**config.mk**
```make
export PLATFORM = asap7
export DESIGN_NAME = gtf_axil_master
export DESIGN_NICKNAME = d
export VERILOG_FILES = /design/src/rtl/gtf_axil_pkg.sv /design/src/rtl/axil_watchdog.sv /design/src/rtl/gtf_axil_master.sv
export SDC_FILE = /design/constraint.sdc
export NUM_CORES = 1
export LEC_CHECK = 0
export ABC_AREA = 0
export BUFFER_PORTS_ARGS = -buffer_cell BUFx4_ASAP7_75t_R
export CAP_MARGIN = 25
export CORE_AREA = 2 2 17.4 20.6
export CORNER = WC
export CTS_CLUSTER_DIAMETER = 40
export DETAILED_ROUTE_END_ITERATION = 8
export DIE_AREA = 0 0 19.4 22.6
export PLACE_DENSITY_LB_ADDON = 0.05
export SLEW_MARGIN = 5
export SYNTH_ARGS = -nofsm -noshare
export SYNTH_HDL_FRONTEND = slang
export SYNTH_SLANG_ARGS = --single-unit
```
**constraint.sdc**
```tcl
# times in ps, capacitances in fF
create_clock -name sys_if_clk -period 820 [get_ports sys_if_clk]
set_input_delay 82 -clock sys_if_clk [delete_from_list [all_inputs] [get_ports sys_if_clk]]
set_output_delay 82 -clock sys_if_clk [all_outputs]
set_load 1 [all_outputs]
```
**src/rtl/gtf_axil_pkg.sv**
```systemverilog
// gtf_axil_pkg: FSM state, AXI response codes and watchdog width
// shared by the AXI-Lite master and its watchdog.
package gtf_axil_pkg;
    typedef enum logic [2:0] {IDLE, WR_REQ, WR_RESP, RD_REQ, RD_DATA, RSP} state_t;
    localparam logic [1:0] AXI_RESP_OKAY = 2'b00;
    localparam logic [1:0] AXI_RESP_SLVERR = 2'b10;
    localparam int WDOG_W = 16;
endpackage

```
**src/rtl/axil_watchdog.sv**
```systemverilog
// axil_watchdog: saturating cycle counter that flags an overlong AXI-Lite transaction.
module axil_watchdog
    import gtf_axil_pkg::*;
#(
    parameter int TIMEOUT_CYCLES = 1024
) (
    input  logic clk,
    input  logic rst_n,
    input  logic clear,
    input  logic enable,
    output logic expired
);
    localparam logic [WDOG_W-1:0] LIMIT = WDOG_W'(TIMEOUT_CYCLES);
    logic [WDOG_W-1:0] cnt;
    // Flag the cycle whose increment reaches the limit so the caller aborts on that same edge.
    assign expired = enable && cnt >= LIMIT - 1'b1;
    always_ff @(posedge clk or negedge rst_n) begin
        if (!rst_n) cnt <= '0;
        else if (clear) cnt <= '0;
        else if (enable && cnt != LIMIT) cnt <= cnt + 1'b1;
    end
endmodule

```
**src/rtl/gtf_axil_master.sv**
```systemverilog
// gtf_axil_master: single-outstanding AXI4-Lite master driven by a cmd/rsp handshake,
// with a watchdog that aborts transactions the slave never completes.
module gtf_axil_master
    import gtf_axil_pkg::*;
#(
    parameter int TIMEOUT_CYCLES = 1024,
    parameter int ADDR_W = 32
) (
    input  logic              sys_if_clk,
    input  logic              sys_if_rstn,
    input  logic              cmd_valid,
    output logic              cmd_ready,
    input  logic              cmd_write,
    input  logic [ADDR_W-1:0] cmd_addr,
    input  logic [31:0]       cmd_wdata,
    input  logic [3:0]        cmd_wstrb,
    output logic              rsp_valid,
    input  logic              rsp_ready,
    output logic [31:0]       rsp_rdata,
    output logic [1:0]        rsp_resp,
    output logic              rsp_timeout,
    output logic [ADDR_W-1:0] m_axil_awaddr,
    output logic [2:0]        m_axil_awprot,
    output logic              m_axil_awvalid,
    input  logic              m_axil_awready,
    output logic [31:0]       m_axil_wdata,
    output logic [3:0]        m_axil_wstrb,
    output logic              m_axil_wvalid,
    input  logic              m_axil_wready,
    input  logic [1:0]        m_axil_bresp,
    input  logic              m_axil_bvalid,
    output logic              m_axil_bready,
    output logic [ADDR_W-1:0] m_axil_araddr,
    output logic [2:0]        m_axil_arprot,
    output logic              m_axil_arvalid,
    input  logic              m_axil_arready,
    input  logic [31:0]       m_axil_rdata,
    input  logic [1:0]        m_axil_rresp,
    input  logic              m_axil_rvalid,
    output logic              m_axil_rready
);
    state_t state;
    logic busy, expired, aw_ok, w_ok, done;
    assign m_axil_awprot = 3'b000;
    assign m_axil_arprot = 3'b000;
    assign busy = state != IDLE && state != RSP;
    always_comb begin
        aw_ok = !m_axil_awvalid || m_axil_awready;
        w_ok = !m_axil_wvalid || m_axil_wready;
        done = state == WR_REQ ? aw_ok && w_ok :
               state == WR_RESP ? m_axil_bvalid :
               state == RD_REQ ? m_axil_arready :
               state == RD_DATA ? m_axil_rvalid : 1'b0;
    end
    axil_watchdog #(.TIMEOUT_CYCLES(TIMEOUT_CYCLES)) u_wdog (
        .clk(sys_if_clk),
        .rst_n(sys_if_rstn),
        .clear(cmd_valid && cmd_ready),
        .enable(busy),
        .expired(expired)
    );
    always_ff @(posedge sys_if_clk or negedge sys_if_rstn) begin
        if (!sys_if_rstn) begin
            state <= IDLE;
            cmd_ready <= 1'b1;
            rsp_valid <= 1'b0;
            rsp_rdata <= '0;
            rsp_resp <= AXI_RESP_OKAY;
            rsp_timeout <= 1'b0;
            m_axil_awaddr <= '0;
            m_axil_awvalid <= 1'b0;
            m_axil_wdata <= '0;
            m_axil_wstrb <= '0;
            m_axil_wvalid <= 1'b0;
            m_axil_bready <= 1'b0;
            m_axil_araddr <= '0;
            m_axil_arvalid <= 1'b0;
            m_axil_rready <= 1'b0;
        end else begin
            case (state)
                IDLE: if (cmd_valid) begin
                    cmd_ready <= 1'b0;
                    if (cmd_write) begin
                        state <= WR_REQ;
                        m_axil_awaddr <= cmd_addr;
                        m_axil_wdata <= cmd_wdata;
                        m_axil_wstrb <= cmd_wstrb;
                        m_axil_awvalid <= 1'b1;
                        m_axil_wvalid <= 1'b1;
                    end else begin
                        state <= RD_REQ;
                        m_axil_araddr <= cmd_addr;
                        m_axil_arvalid <= 1'b1;
                    end
                end
                WR_REQ: begin
                    if (m_axil_awready) m_axil_awvalid <= 1'b0;
                    if (m_axil_wready) m_axil_wvalid <= 1'b0;
                    if (aw_ok && w_ok) begin
                        m_axil_awvalid <= 1'b0;
                        m_axil_wvalid <= 1'b0;
                        m_axil_bready <= 1'b1;
                        state <= WR_RESP;
                    end
                end
                WR_RESP: if (m_axil_bvalid) begin
                    m_axil_bready <= 1'b0;
                    rsp_valid <= 1'b1;
                    rsp_resp <= m_axil_bresp;
                    rsp_rdata <= '0;
                    rsp_timeout <= 1'b0;
                    state <= RSP;
                end
                RD_REQ: if (m_axil_arready) begin
                    m_axil_arvalid <= 1'b0;
                    m_axil_rready <= 1'b1;
                    state <= RD_DATA;
                end
                RD_DATA: if (m_axil_rvalid) begin
                    m_axil_rready <= 1'b0;
                    rsp_valid <= 1'b1;
                    rsp_resp <= m_axil_rresp;
                    rsp_rdata <= m_axil_rdata;
                    rsp_timeout <= 1'b0;
                    state <= RSP;
                end
                RSP: if (rsp_ready) begin
                    rsp_valid <= 1'b0;
                    cmd_ready <= 1'b1;
                    state <= IDLE;
                end
                default: state <= IDLE;
            endcase
            // A phase that completes on the expiry cycle takes precedence over the abort.
            if (busy && expired && !done) begin
                m_axil_awvalid <= 1'b0;
                m_axil_wvalid <= 1'b0;
                m_axil_bready <= 1'b0;
                m_axil_arvalid <= 1'b0;
                m_axil_rready <= 1'b0;
                rsp_valid <= 1'b1;
                rsp_timeout <= 1'b1;
                rsp_resp <= AXI_RESP_SLVERR;
                rsp_rdata <= '0;
                state <= RSP;
            end
        end
    end
endmodule

```
Word-level counts from Yosys, hierarchy flattened --
Cells that the tools add are included.
Cells by class: $add $sub $neg 1, order comparisons 1, equality and inequality tests 19, mux-type cells 56, bitwise operators 1, reduce and logical (&&, ||, !) cells 33
Operator list (number):
- $mux 32 | 3
- $pmux 32 s2 | 1
- $mux 16 | 2
- $mux 1 | 29
- $mux 3 | 7
- $pmux 3 s6 | 1
- $reduce_and 3->1 | 6
- $reduce_bool 3->1 | 6
- $add 16x1->16 const B | 1
- $ge 16x10->1 const B | 1
- $ne 16x11->1 const B | 1
- $reduce_and 4->1 | 4
- $ne 3x3->1 const B | 5
- $pmux 1 s2 | 7
- $ne 3x2->1 const B | 3
- $mux 2 | 4
- $ne 4x2->1 const B | 2
- $logic_and 1x1->1 | 7
- $eq 3x2->1 const B | 2
- $eq 3x3->1 const B | 2
- $reduce_and 6->1 | 1
- $ne 2x2->1 const B | 2
- $pmux 2 s2 | 1
- $reduce_bool 2->1 | 2
- other kinds (8) | 11
Storage, ports and cells: register bits after elaboration 161, bits of input ports 114, output and inout bits 148

Longest topological paths before layout --
Gate-level depths: netlist (run 1).
depth in word-level cells 9, mapped depth 8

By module --
From an unflattened synthesis (run 1), not the netlist that was laid out.
Unflattened totals: cells, all modules 797, area total of the unflattened synthesis 111.639 um^2
By module, submodules not included:
- gtf_axil_master | instances 1, cells an instance 716, area each 99.188 um^2, seq. area each 54.967 um^2
- axil_watchdog | instances 1, cells an instance 81, area each 12.451 um^2, seq. area each 6.065 um^2

Worst setup path before layout (run 1) --
Ideal clock, no wire load.
path kind reg-to-reg, start point register u_wdog.cnt[0], end point register rsp_resp[1], data arrival time 481.6 ps, required time 782.6 ps, slack 301.0 ps, cell stages (with the launch flop) 9, buffers on the path 3, period minus slack after synthesis 519.0 ps, cells stage by stage DFFASRHQNx1 > OR5x1 > OR4x1 > BUFx3 > AND3x1 > OR5x1 > BUFx6f > BUFx12f > OAI21x1
On the way: word-level cells in the longest chain between the ends 6, elaborated cells on any way between the ends 9, classes of those cells order compare: 1; eq/ne: 2; mux: 1; reduce/logical: 5
RTL lines:
- start, declared | line axil_watchdog.sv:14 | logic [WDOG_W-1:0] cnt;
- start signal, assigned | line axil_watchdog.sv:20 | else if (enable && cnt != LIMIT) cnt <= cnt + 1'b1;
- $ge 16x10->1 (*) | line axil_watchdog.sv:16 | assign expired = enable && cnt >= LIMIT - 1'b1;
- $logic_and 1x1->1 (*) | line axil_watchdog.sv:16
- $logic_and 1x1->1 (*) (2 in a row) | line gtf_axil_master.sv:135 | if (busy && expired && !done) begin
- $ne 3x2->1 (no line) / $reduce_bool 3->1 (equally long branches)
- $reduce_and 3->1 (no line)
- end signal, assigned | line gtf_axil_master.sv:109 | rsp_resp <= m_axil_bresp;
- end signal, assigned | line gtf_axil_master.sv:122 | rsp_resp <= m_axil_rresp;
- end, declared | line gtf_axil_master.sv:20 | output logic [1:0] rsp_resp,
Every way passes the cells marked *; elsewhere a longest branch is shown, timed or not. A chain may end at the register's enable or synchronous reset.

Final worst setup path (run 1) --
start point register state[0], end point register m_axil_wdata[14]
On the way: word-level cells in the longest chain between the ends 2
RTL lines:
- start, declared | line gtf_axil_master.sv:42 | state_t state;
- start signal, assigned | line gtf_axil_master.sv:64 | state <= IDLE;
- start signal, assigned | line gtf_axil_master.sv:84 | state <= WR_REQ;
- start signal, assigned | line gtf_axil_master.sv:91 | state <= RD_REQ;
- $logic_not 3->1 | line gtf_axil_master.sv:80 | case (state)
- $reduce_and 3->1 (no line)
- end signal, assigned | line gtf_axil_master.sv:86 | m_axil_wdata <= cmd_wdata;
- end, declared | line gtf_axil_master.sv:26 | output logic [31:0] m_axil_wdata,
No other way between the ends.

==> results.md, run 1 <==
## Outcome
* complete, no violations — outcome

## Placement
* 145 sq um — post-place instance area
* 2.19 mm — half-perimeter wire length after placement
* 197 ps — Setup Slack @ Placement
* 255 — number of input and output port buffers inserted
* 1279 — number of placed instances, taps included
* 0.561 — routability cong.

## Synthesis
* 1 — synthesis warning total
* 161 — register bit total from synthesis
* DFFASRHQNx1 (55%), AO21x1 (8.3%), NOR2x1 (8.3%), INVx1 (6.1%), AND2x4 (3.7%) — cell types with the largest area share after synthesis
* DFFASRHQNx1 — post-synth top area cell
* 0.145 sq um — mean instance size in the synthesized netlist
* 54.9% — share of synthesized area occupied by flip-flops and latches
* 100% — Async S/R FF share, synth
* 32 — number of different library cells in the post-synthesis netlist
* 765 — number of instances in the synthesized netlist
* DFFASRHQNx1 — Primary FF master, synth
* 54.9% — fraction of synthesized cell area taken by the top area cell type
* 111 sq um — cell area after synthesis

## Drt
* 212 — number of DRC markers in iteration 0
* 0 — Antenna Nets Post-Route
* 2.93 mm — wirelength, routed
* 385 um — routed length on M4
* 1.12 mm — Routed M2 length
* 6.04 — vias per std cell
* 8345 — routed via count
* 1.26 mm — M3 wire length
* 2.12 um — final routed wire length divided by cell count
* 0 — number of design rule violations left after detail routing
* 4 — count of TritonRoute iterations in the first routing pass

## Clock tree
* 24 ps — clock-pin slew on the worst setup and hold paths
* BUFx4 — cell at the root of the clock tree
* 2 — Max Buffers Root-to-Sink
* 0 — post-CTS repair timing setup buffer count
* 17 — clock buffer count from CTS
* 71 — hold-fix buffer count after cts
* 126 ps — clock latency reported for the late side of the worst-skew pair
* 0 — post-cts resize count
* 4 — H-tree level count
* 161 — total number of clock tree sinks
* done — TritonCTS clock tree

## Finish
* 0 — Antenna Diode Count
* BUFx4 — most common library cell in the layout ignoring fill and taps
* BUFx4 (255), DFFASRHQNx1 (161), TIEHIx1 (161), INVx1 (154) — most frequent cells in the layout
* 1382 — Cell Count, Final, Fillers Out
* 34.9% — fraction of final layout cells with drive strength greater than 1
* 1347 — net count reported at finish
* 155 sq um — Post-Layout Inst Area
* 39.6% — Area growth syn-to-layout

## Critical path
* 737 ps — Critical Path AT
* BUFx5 — slowest stage cell on the critical path
* buffers and inverters — family with the most delay on the worst path
* m_axil_wdata[14] — worst r2r dst
* 7 — Register-to-Register Path Depth
* BUFx2 -> INVx1 -> AO21x1 -> AND4x1 -> BUFx5 -> NOR2x1 -> AO21x1 — cell-by-cell listing of the critical path
* 3 — sum of buffers and inverters on the critical path
* AO21x1 — Crit path top cell by count
* flip-flop to flip-flop — kind of critical path
* flip-flop — crit end category
* 7 — critical path depth
* flip-flop — Critical Path Source Type
* 54 — maximum fanout count along the critical path
* state[0] — beginning of the critical path
* 933 ps — CP Data Required Time
* 124 ps — largest stage delay on the critical path
* 196 ps — flop-to-flop setup slack
* state[0] — Critical R2R Launch

## Global routing
* 73 — pin count of the biggest net entering global routing
* 4.48 mm — global-route wire length before repair
* 8.06% — global routing usage summed across all routing layers
* 7752 — via count of the first global-routing pass
* 0 — grt ovf

## Timing
* 0 — Final Setup Violations
* 8.74 ps — setup skew after layout
* 243 ps — Worst Max-Slew Pin Slew
* 24.0% — Max-Slew Margin vs Limit
* 76.2% — final critical-path share of the clock period
* 0 — Hold Violations, Final
* 0 — number of pins with negative max-slew slack in the final report
* false — unrepaired setup endpoints after global routing
* 0 ps — Setup TNS
* 624 ps — post-route minimum period
* 196 ps — final critical-path setup slack
* 1.60 GHz — achievable frequency

## Die
* 282 sq um — core box area
* 22.6 um — die outline height
* 19.4 um — die width
* 39.5% — Initial Util
* 68 — standard-cell rows
* 438 sq um — Die Outline Area
* 262 — Top-Level Pins

## Worst hold path
* primary input to flip-flop — Min-Delay Path Class
* rsp_resp[1] — endpoint with the worst hold slack
* 3 — hold-critical path depth
* m_axil_rresp[1] — Hold Startpoint

## Pwr
* 1.96 mV — Max VDD drop
* 1610 nW — leakage dissipation
* 6170 nW/um^2 — power density cells

## Flow run
* 0 — number of max-cap violations

layer usage:
| metal | up-vias | track usage [%] | part of all wire, % |
|---|---|---|---|
| M7 | - | 0 | 0 |
| M6 | 0 | 0 | 0 |
| M5 | 0 | 2.84 | 5.4 |
| M4 | 140 | 4.95 | 13 |
| M3 | 522 | 14.5 | 43 |
| M2 | 4489 | 17.6 | 38 |
| M1 | 3194 | - | - |
cells by family after synthesis:
| family | after synthesis | share of synthesized area, % |
|---|---|---|
| and+or+nand+nor | 219 | 19.1 |
| buffers and inverters | 209 | 10.3 |
| AOI/OAI and AO/OA | 170 | 15.1 |
| DFF | 161 | 54.9 |
| xor gates and xnor gates | 4 | 0.577 |
| other | 2 | 0.0787 |
report_power, final:
part           leakage, nW  switching (W)  internal [W]
clock                  101      0.0000684     0.0000913
sequential             362      0.0000542      0.000282
combinational         1150       0.000191      0.000270
total                 1610       0.000314      0.000643
tightest hold or removal path, stage by stage:
cell and delay, ps:
BUFx4 34, AOI211x1 23, OAI21x1 15
state kept, by name, indices dropped and copies added, names as in the netlist:
register,count
rsp_resp,2
cmd_ready,1
m_axil_awvalid,1
m_axil_arvalid,1
m_axil_rready,1
u_wdog.cnt,16
rsp_rdata,32
m_axil_awaddr,32
m_axil_wdata,32
m_axil_wvalid,1
m_axil_araddr,32
rsp_timeout,1
m_axil_bready,1
state,3
m_axil_wstrb,4
rsp_valid,1
through the flow:
step                      utilization, %  hold WS [ps]  total power, W
after global placement              51.5          88.7        0.000800
after CTS                           55.1          2.39        0.000968
after floorplan                        -          39.2        0.000629
after global routing                55.1          1.74         0.00100
after detailed placement            51.5          90.2        0.000802
final                               55.1          7.16        0.000958
area by class of cell:
cell class / instances / area [sq um]
clock inverters: 6 / 0.539
fillers: 1538 / 126
repair buffers: 339 / 32.4
tie cells: 167 / 7.30
flip-flops and latches: 161 / 61.0
multi-input cells: 393 / 38.7
inverters: 154 / 6.74
clock buffers: 26 / 4.59
well taps: 136 / 3.97
worst max-delay path by stage:
stage,endpoint,slack [ps]
2_1_floorplan,rsp_resp[1],301
3_3_place_gp,m_axil_awvalid,198
3_5_place_dp,rsp_resp[0],197
4_1_cts,rsp_resp[0],191
5_1_grt,m_axil_wdata[8],171
6_report,m_axil_wdata[14],196
synth_stat cells, drive strengths merged, types with 9 or more instances:
master and number:
DFFASRHQN 161, INV 154, AO21 106, NOR2 106, BUF 55, AND2 39, AO32 32, AND3 18
OR3 16, NAND2 14, AND4 9, OA21 9
Note: power is estimated with default switching activity, not from simulation.
==> inputs of run 2 (changes only) <==
Clock period 820 ps to 600 ps, I/O delays scaled along.
==> results.md, run 2 (synthesis gave the netlist of run 1 again) <==
## Drt
* 0 — number of design rule violations left after detail routing
* 3.04 mm — wirelength, routed
* 6.00 — vias per std cell
* 304 — number of DRC markers in iteration 0
* 8819 — routed via count
* 0 — Antenna Nets Post-Route
* 4 — count of TritonRoute iterations in the first routing pass
* 1.40 mm — M3 wire length
* 2.07 um — final routed wire length divided by cell count
* 369 um — routed length on M4
* 1.12 mm — Routed M2 length

## Finish
* 1441 — net count reported at finish
* BUFx4 (255), BUFx2 (166), DFFASRHQNx1 (161), TIEHIx1 (161), INVx1 (154) — most frequent cells in the layout
* 38.7 sq um — area used by multi-input combinational logic
* 61.0 sq um — area taken by flip-flops and latches
* 0 — Antenna Diode Count
* 1504 — final-layout fill cell count
* BUFx4 — most common library cell in the layout ignoring fill and taps
* 45.6% — Area growth syn-to-layout
* 39.3% — fraction of final layout cells with drive strength greater than 1
* 162 sq um — Post-Layout Inst Area

## Timing
* 551 ps — post-route minimum period
* 91.9% — final critical-path share of the clock period
* 1.81 GHz — achievable frequency
* 40.5% — Max-Slew Margin vs Limit
* 8.73 ps — setup skew after layout
* 0 — Hold Violations, Final
* 0 ps — Setup TNS
* 0 — number of pins with negative max-slew slack in the final report
* false — unrepaired setup endpoints after global routing
* 191 ps — Worst Max-Slew Pin Slew
* 0 — Final Setup Violations
* 6.31 ps — smallest hold slack

## Clock tree
* 17 — clock buffer count from CTS
* 0 — post-CTS repair timing setup buffer count
* 2 — Max Buffers Root-to-Sink
* BUFx4 — cell at the root of the clock tree
* done — TritonCTS clock tree
* 24 ps — clock-pin slew on the worst setup and hold paths
* 161 — total number of clock tree sinks
* 4 — H-tree level count
* 126 ps — clock latency reported for the late side of the worst-skew pair

## Pwr
* 0.00131 W — power consumption
* 2.91 mV — Max VDD drop
* 1700 nW — leakage dissipation
* 8080 nW/um^2 — power density cells

## Global routing
* 57 — pin count of the biggest net entering global routing
* 0 — grt ovf
* 4.56 mm — global-route wire length before repair
* 7931 — via count of the first global-routing pass
* 8.15% — global routing usage summed across all routing layers

## Flow run
* 0 — number of max-cap violations

## Die
* 39.5% — Initial Util
* 438 sq um — Die Outline Area
* 282 sq um — core box area
* 262 — Top-Level Pins
* 68 — standard-cell rows
* 19.4 um — die width
* 22.6 um — die outline height

## Outcome
* complete, no violations — outcome

## Critical path
* 665 ps — Critical Path AT
* simple AND/OR/NAND/NOR gates — family with the most delay on the worst path
* rsp_rdata[27] — worst r2r dst
* OR5x1 — Crit path top cell by count
* OR5x1 -> OR4x1 -> AND3x1 -> OR5x1 -> BUFx6f -> AND2x2 — cell-by-cell listing of the critical path
* flip-flop to flip-flop — kind of critical path
* OR5x1 — slowest stage cell on the critical path
* 714 ps — CP Data Required Time
* flip-flop — Critical Path Source Type
* 1 — sum of buffers and inverters on the critical path
* flip-flop — crit end category
* 16 — maximum fanout count along the critical path
* 49 ps — flop-to-flop setup slack
* u_wdog.cnt[1] — Critical R2R Launch
* 6 — Register-to-Register Path Depth
* 136 ps — largest stage delay on the critical path

## Worst hold path
* m_axil_rdata[13] — Hold Startpoint
* rsp_rdata[13] — endpoint with the worst hold slack
* primary input to flip-flop — Min-Delay Path Class
* 3 — hold-critical path depth

## Placement
* 0.553 — routability cong.
* 146 sq um — post-place instance area
* 2.20 mm — half-perimeter wire length after placement
* 255 — number of input and output port buffers inserted

## run 2: worst min-delay path: cells and delay by family
| kind | cells | cell delay [ps] |
|---|---|---|
| AO/OA/AOI/OAI | 1 | 36 |
| buffers and inverters | 1 | 34 |
| AND/OR/NAND/NOR | 1 | 26 |
## run 2: routing by layer
layer / vias up / track usage [%]
M7: - / 0
M6: 0 / 0
M5: 2 / 2.78
M4: 132 / 4.36
M3: 570 / 15.2
M2: 4738 / 17.8
M1: 3377 / -
## run 2: repair_timing
action	CTS	global route
hold buffers	95	63
endpoints found under the hold margin	159	78
setup endpoints to repair	0	0
## run 2: stage by stage
| step | std cells | utilization, % | setup slack (ps) |
|---|---|---|---|
| CTS | 1408 | 55.9 | 54.2 |
| global route | 1471 | 57.5 | 29.7 |
| detailed placement | 1286 | 51.8 | 61.0 |
| finish | 1471 | 57.5 | 48.7 |
| floorplan | 930 | - | 81.0 |
| global placement | 1286 | 51.8 | 61.8 |
## run 2: area by class of cell
cell class	count	share of cell area, %
well taps	136	2.45
repair buffers	433	24.5
tie cells	167	4.51
flip-flops and latches	161	37.7
multi-input cells	393	23.9
clock buffers	22	2.58
clock inverters	5	0.234
inverters	154	4.16
## run 2: where the power goes
| group | internal, W | switching [W] | total [W] |
|---|---|---|---|
| combinational | 0.000378 | 0.000271 | 0.000650 |
| sequential | 0.000386 | 0.0000700 | 0.000456 |
| clock | 0.000114 | 0.0000877 | 0.000202 |
| total | 0.000878 | 0.000429 | 0.00131 |
## run 2: worst max path at each step
stage / from / end / slack (ps) / cells after the start
floorplan: u_wdog.cnt[0] / rsp_resp[1] / 81 / 8
global placement: u_wdog.cnt[1] / rsp_rdata[26] / 62 / 6
detailed placement: u_wdog.cnt[1] / rsp_rdata[27] / 61 / 6
CTS: u_wdog.cnt[1] / rsp_rdata[27] / 54 / 6
global route: state[0] / m_axil_awaddr[4] / 30 / 7
finish: u_wdog.cnt[1] / rsp_rdata[27] / 49 / 6
==> inputs of run 3 (changes only) <==
Settings changed: BUFFER_PORTS_ARGS -buffer_cell BUFx4_ASAP7_75t_R to not set, CTS_CLUSTER_SIZE set to 20, DONT_BUFFER_PORTS set to 1.
==> results.md, run 3 (synthesis gave the netlist of run 1 again) <==
## Outcome
* complete, no violations — outcome

## Die
* 19.4 um — die width
* 262 — Top-Level Pins
* 39.5% — Initial Util
* 438 sq um — Die Outline Area
* 282 sq um — core box area
* 22.6 um — die outline height
* 68 — standard-cell rows

## Finish
* 36.1% — Area growth syn-to-layout
* 36.6% — fraction of final layout cells with drive strength greater than 1
* BUFx2 (361), DFFASRHQNx1 (161), TIEHIx1 (161), INVx1 (154) — most frequent cells in the layout
* 1381 — net count reported at finish
* 0 — Antenna Diode Count
* 53.7% — Util after Layout
* BUFx2 — most common library cell in the layout ignoring fill and taps

## Timing
* 1.75 GHz — achievable frequency
* 205 ps — Worst Max-Slew Pin Slew
* 28.7 ps — final critical-path setup slack
* 0 — number of pins with negative max-slew slack in the final report
* 95.2% — final critical-path share of the clock period
* 0 — Hold Violations, Final
* 0 — Final Setup Violations
* 36.0% — Max-Slew Margin vs Limit
* false — unrepaired setup endpoints after global routing
* 0 ps — Setup TNS
* 9.48 ps — setup skew after layout
* 571 ps — post-route minimum period

## Pwr
* 0.000822 W — design internal power
* 2.79 mV — Max VDD drop
* 1480 nW — leakage dissipation
* 8360 nW/um^2 — power density cells
* 47.4% — power share of the combinational group
* 36.2% — share of total power in sequential cells
* 0.000441 W — switching power of the nets
* 16.4% — clock share of power
* 34.9% — switching part of the total power

## Drt
* 8873 — routed via count
* 4 — count of TritonRoute iterations in the first routing pass
* 0 — Antenna Nets Post-Route
* 3.06 mm — wirelength, routed
* 2.16 um — final routed wire length divided by cell count
* 0 — number of design rule violations left after detail routing
* 6.27 — vias per std cell
* 214 — number of DRC markers in iteration 0

## Global routing
* 162 — pin count of the biggest net entering global routing
* 0 — grt ovf
* 4.52 mm — global-route wire length before repair
* 8.04% — global routing usage summed across all routing layers
* 7827 — via count of the first global-routing pass

## Placement
* 0 — number of input and output port buffers inserted
* 2.14 mm — half-perimeter wire length after placement
* 62.3 ps — Setup Slack @ Placement
* 0.575 — routability cong.

## Clock tree
* 216 — hold-fix buffer count after cts
* 17 — clock buffer count from CTS
* 125 ps — clock latency reported for the late side of the worst-skew pair
* 24 ps — clock-pin slew on the worst setup and hold paths
* 2 — Max Buffers Root-to-Sink
* 161 — total number of clock tree sinks
* BUFx4 — cell at the root of the clock tree
* done — TritonCTS clock tree
* 4 — H-tree level count
* 0 — post-CTS repair timing setup buffer count

## Critical path
* flip-flop — Critical Path Source Type
* 2 — sum of buffers and inverters on the critical path
* rsp_rdata[28] — worst r2r dst
* OR5x1 -> OR4x1 -> AND3x1 -> OR5x1 -> BUFx2 -> AND2x4 -> BUFx2 — cell-by-cell listing of the critical path
* u_wdog.cnt[3] — Critical R2R Launch
* 13 — maximum fanout count along the critical path
* 7 — Register-to-Register Path Depth
* u_wdog.cnt[3] — beginning of the critical path
* 713 ps — CP Data Required Time
* 133 ps — largest stage delay on the critical path
* flip-flop to flip-flop — kind of critical path
* simple AND/OR/NAND/NOR gates — family with the most delay on the worst path
* 684 ps — Critical Path AT
* flip-flop — crit end category
* OR5x1 — slowest stage cell on the critical path
* 29 ps — flop-to-flop setup slack

## Flow run
* 0 — number of max-cap violations

## Worst hold path
* primary input to async pin — Min-Delay Path Class

run 3: cell count changes in the layout (fill, tap and decap cells not counted):
cell    delta
BUFx6f     +3
INVx3      +1
BUFx3      -3
BUFx8      -1
BUFx2    +195
BUFx24     +2
BUFx4    -254
INVx4      +1
INVx5      +1
run 3: how the worst max path moves through the flow:
stage                    endpoint  slack [ps]  cells after the start
global placement    rsp_rdata[30]          66                      6
floorplan             rsp_resp[1]          81                      8
detailed placement  rsp_rdata[28]          62                      6
finish              rsp_rdata[28]          29                      7
global route        rsp_rdata[28]          10                      7
CTS                 rsp_rdata[10]          32                      7
run 3: cell type report:
| type | instances | area, sq um |
|---|---|---|
| Fill cell | 1515 | 130 |
| Sequential cell | 161 | 61.0 |
| Multi-Input combinational cell | 393 | 38.7 |
| Timing Repair Buffer | 373 | 28.8 |
| Tie cell | 167 | 7.30 |
| Inverter | 154 | 6.74 |
| Clock buffer | 24 | 4.21 |
| Tap cell | 136 | 3.97 |
| Clock inverter | 8 | 0.642 |
run 3: metal layers:
layer,global-route usage (%),up-vias,wire length [um]
M2,16.8,4848,1080
M7,0,-,0
M3,15.4,626,1440
M6,0,0,0
M4,4.61,137,385
M5,2.81,0,155
M1,-,3262,-
run 3: per-stage QoR:
| stage | instances | total power [W] | hold WS (ps) | cell area, sq um |
|---|---|---|---|---|
| floorplan | 930 | 0.000860 | 17.2 | 118 |
| global placement | 1034 | 0.000917 | 37.0 | 120 |
| detailed placement | 1034 | 0.000921 | 37.0 | 120 |
| CTS | 1282 | 0.00123 | -36.5 | 141 |
| global route | 1416 | 0.00132 | -0.976 | 151 |
| finish | 1416 | 0.00126 | 9.52 | 151 |
run 3: worst min-delay path: stages:
cell   delay (ps)
BUFx2          19
BUFx2          23
BUFx2          24
BUFx8          53
run 3: power groups by stage:
stage,Clock (W),Combinational (W),Sequential (W)
6_report,0.000208,0.000599,0.000458
5_1_grt,0.000220,0.000636,0.000465
4_1_cts,0.000213,0.000556,0.000458
3_5_place_dp,0,0.000459,0.000462
3_3_place_gp,0,0.000456,0.000461
2_1_floorplan,0,0.000408,0.000452
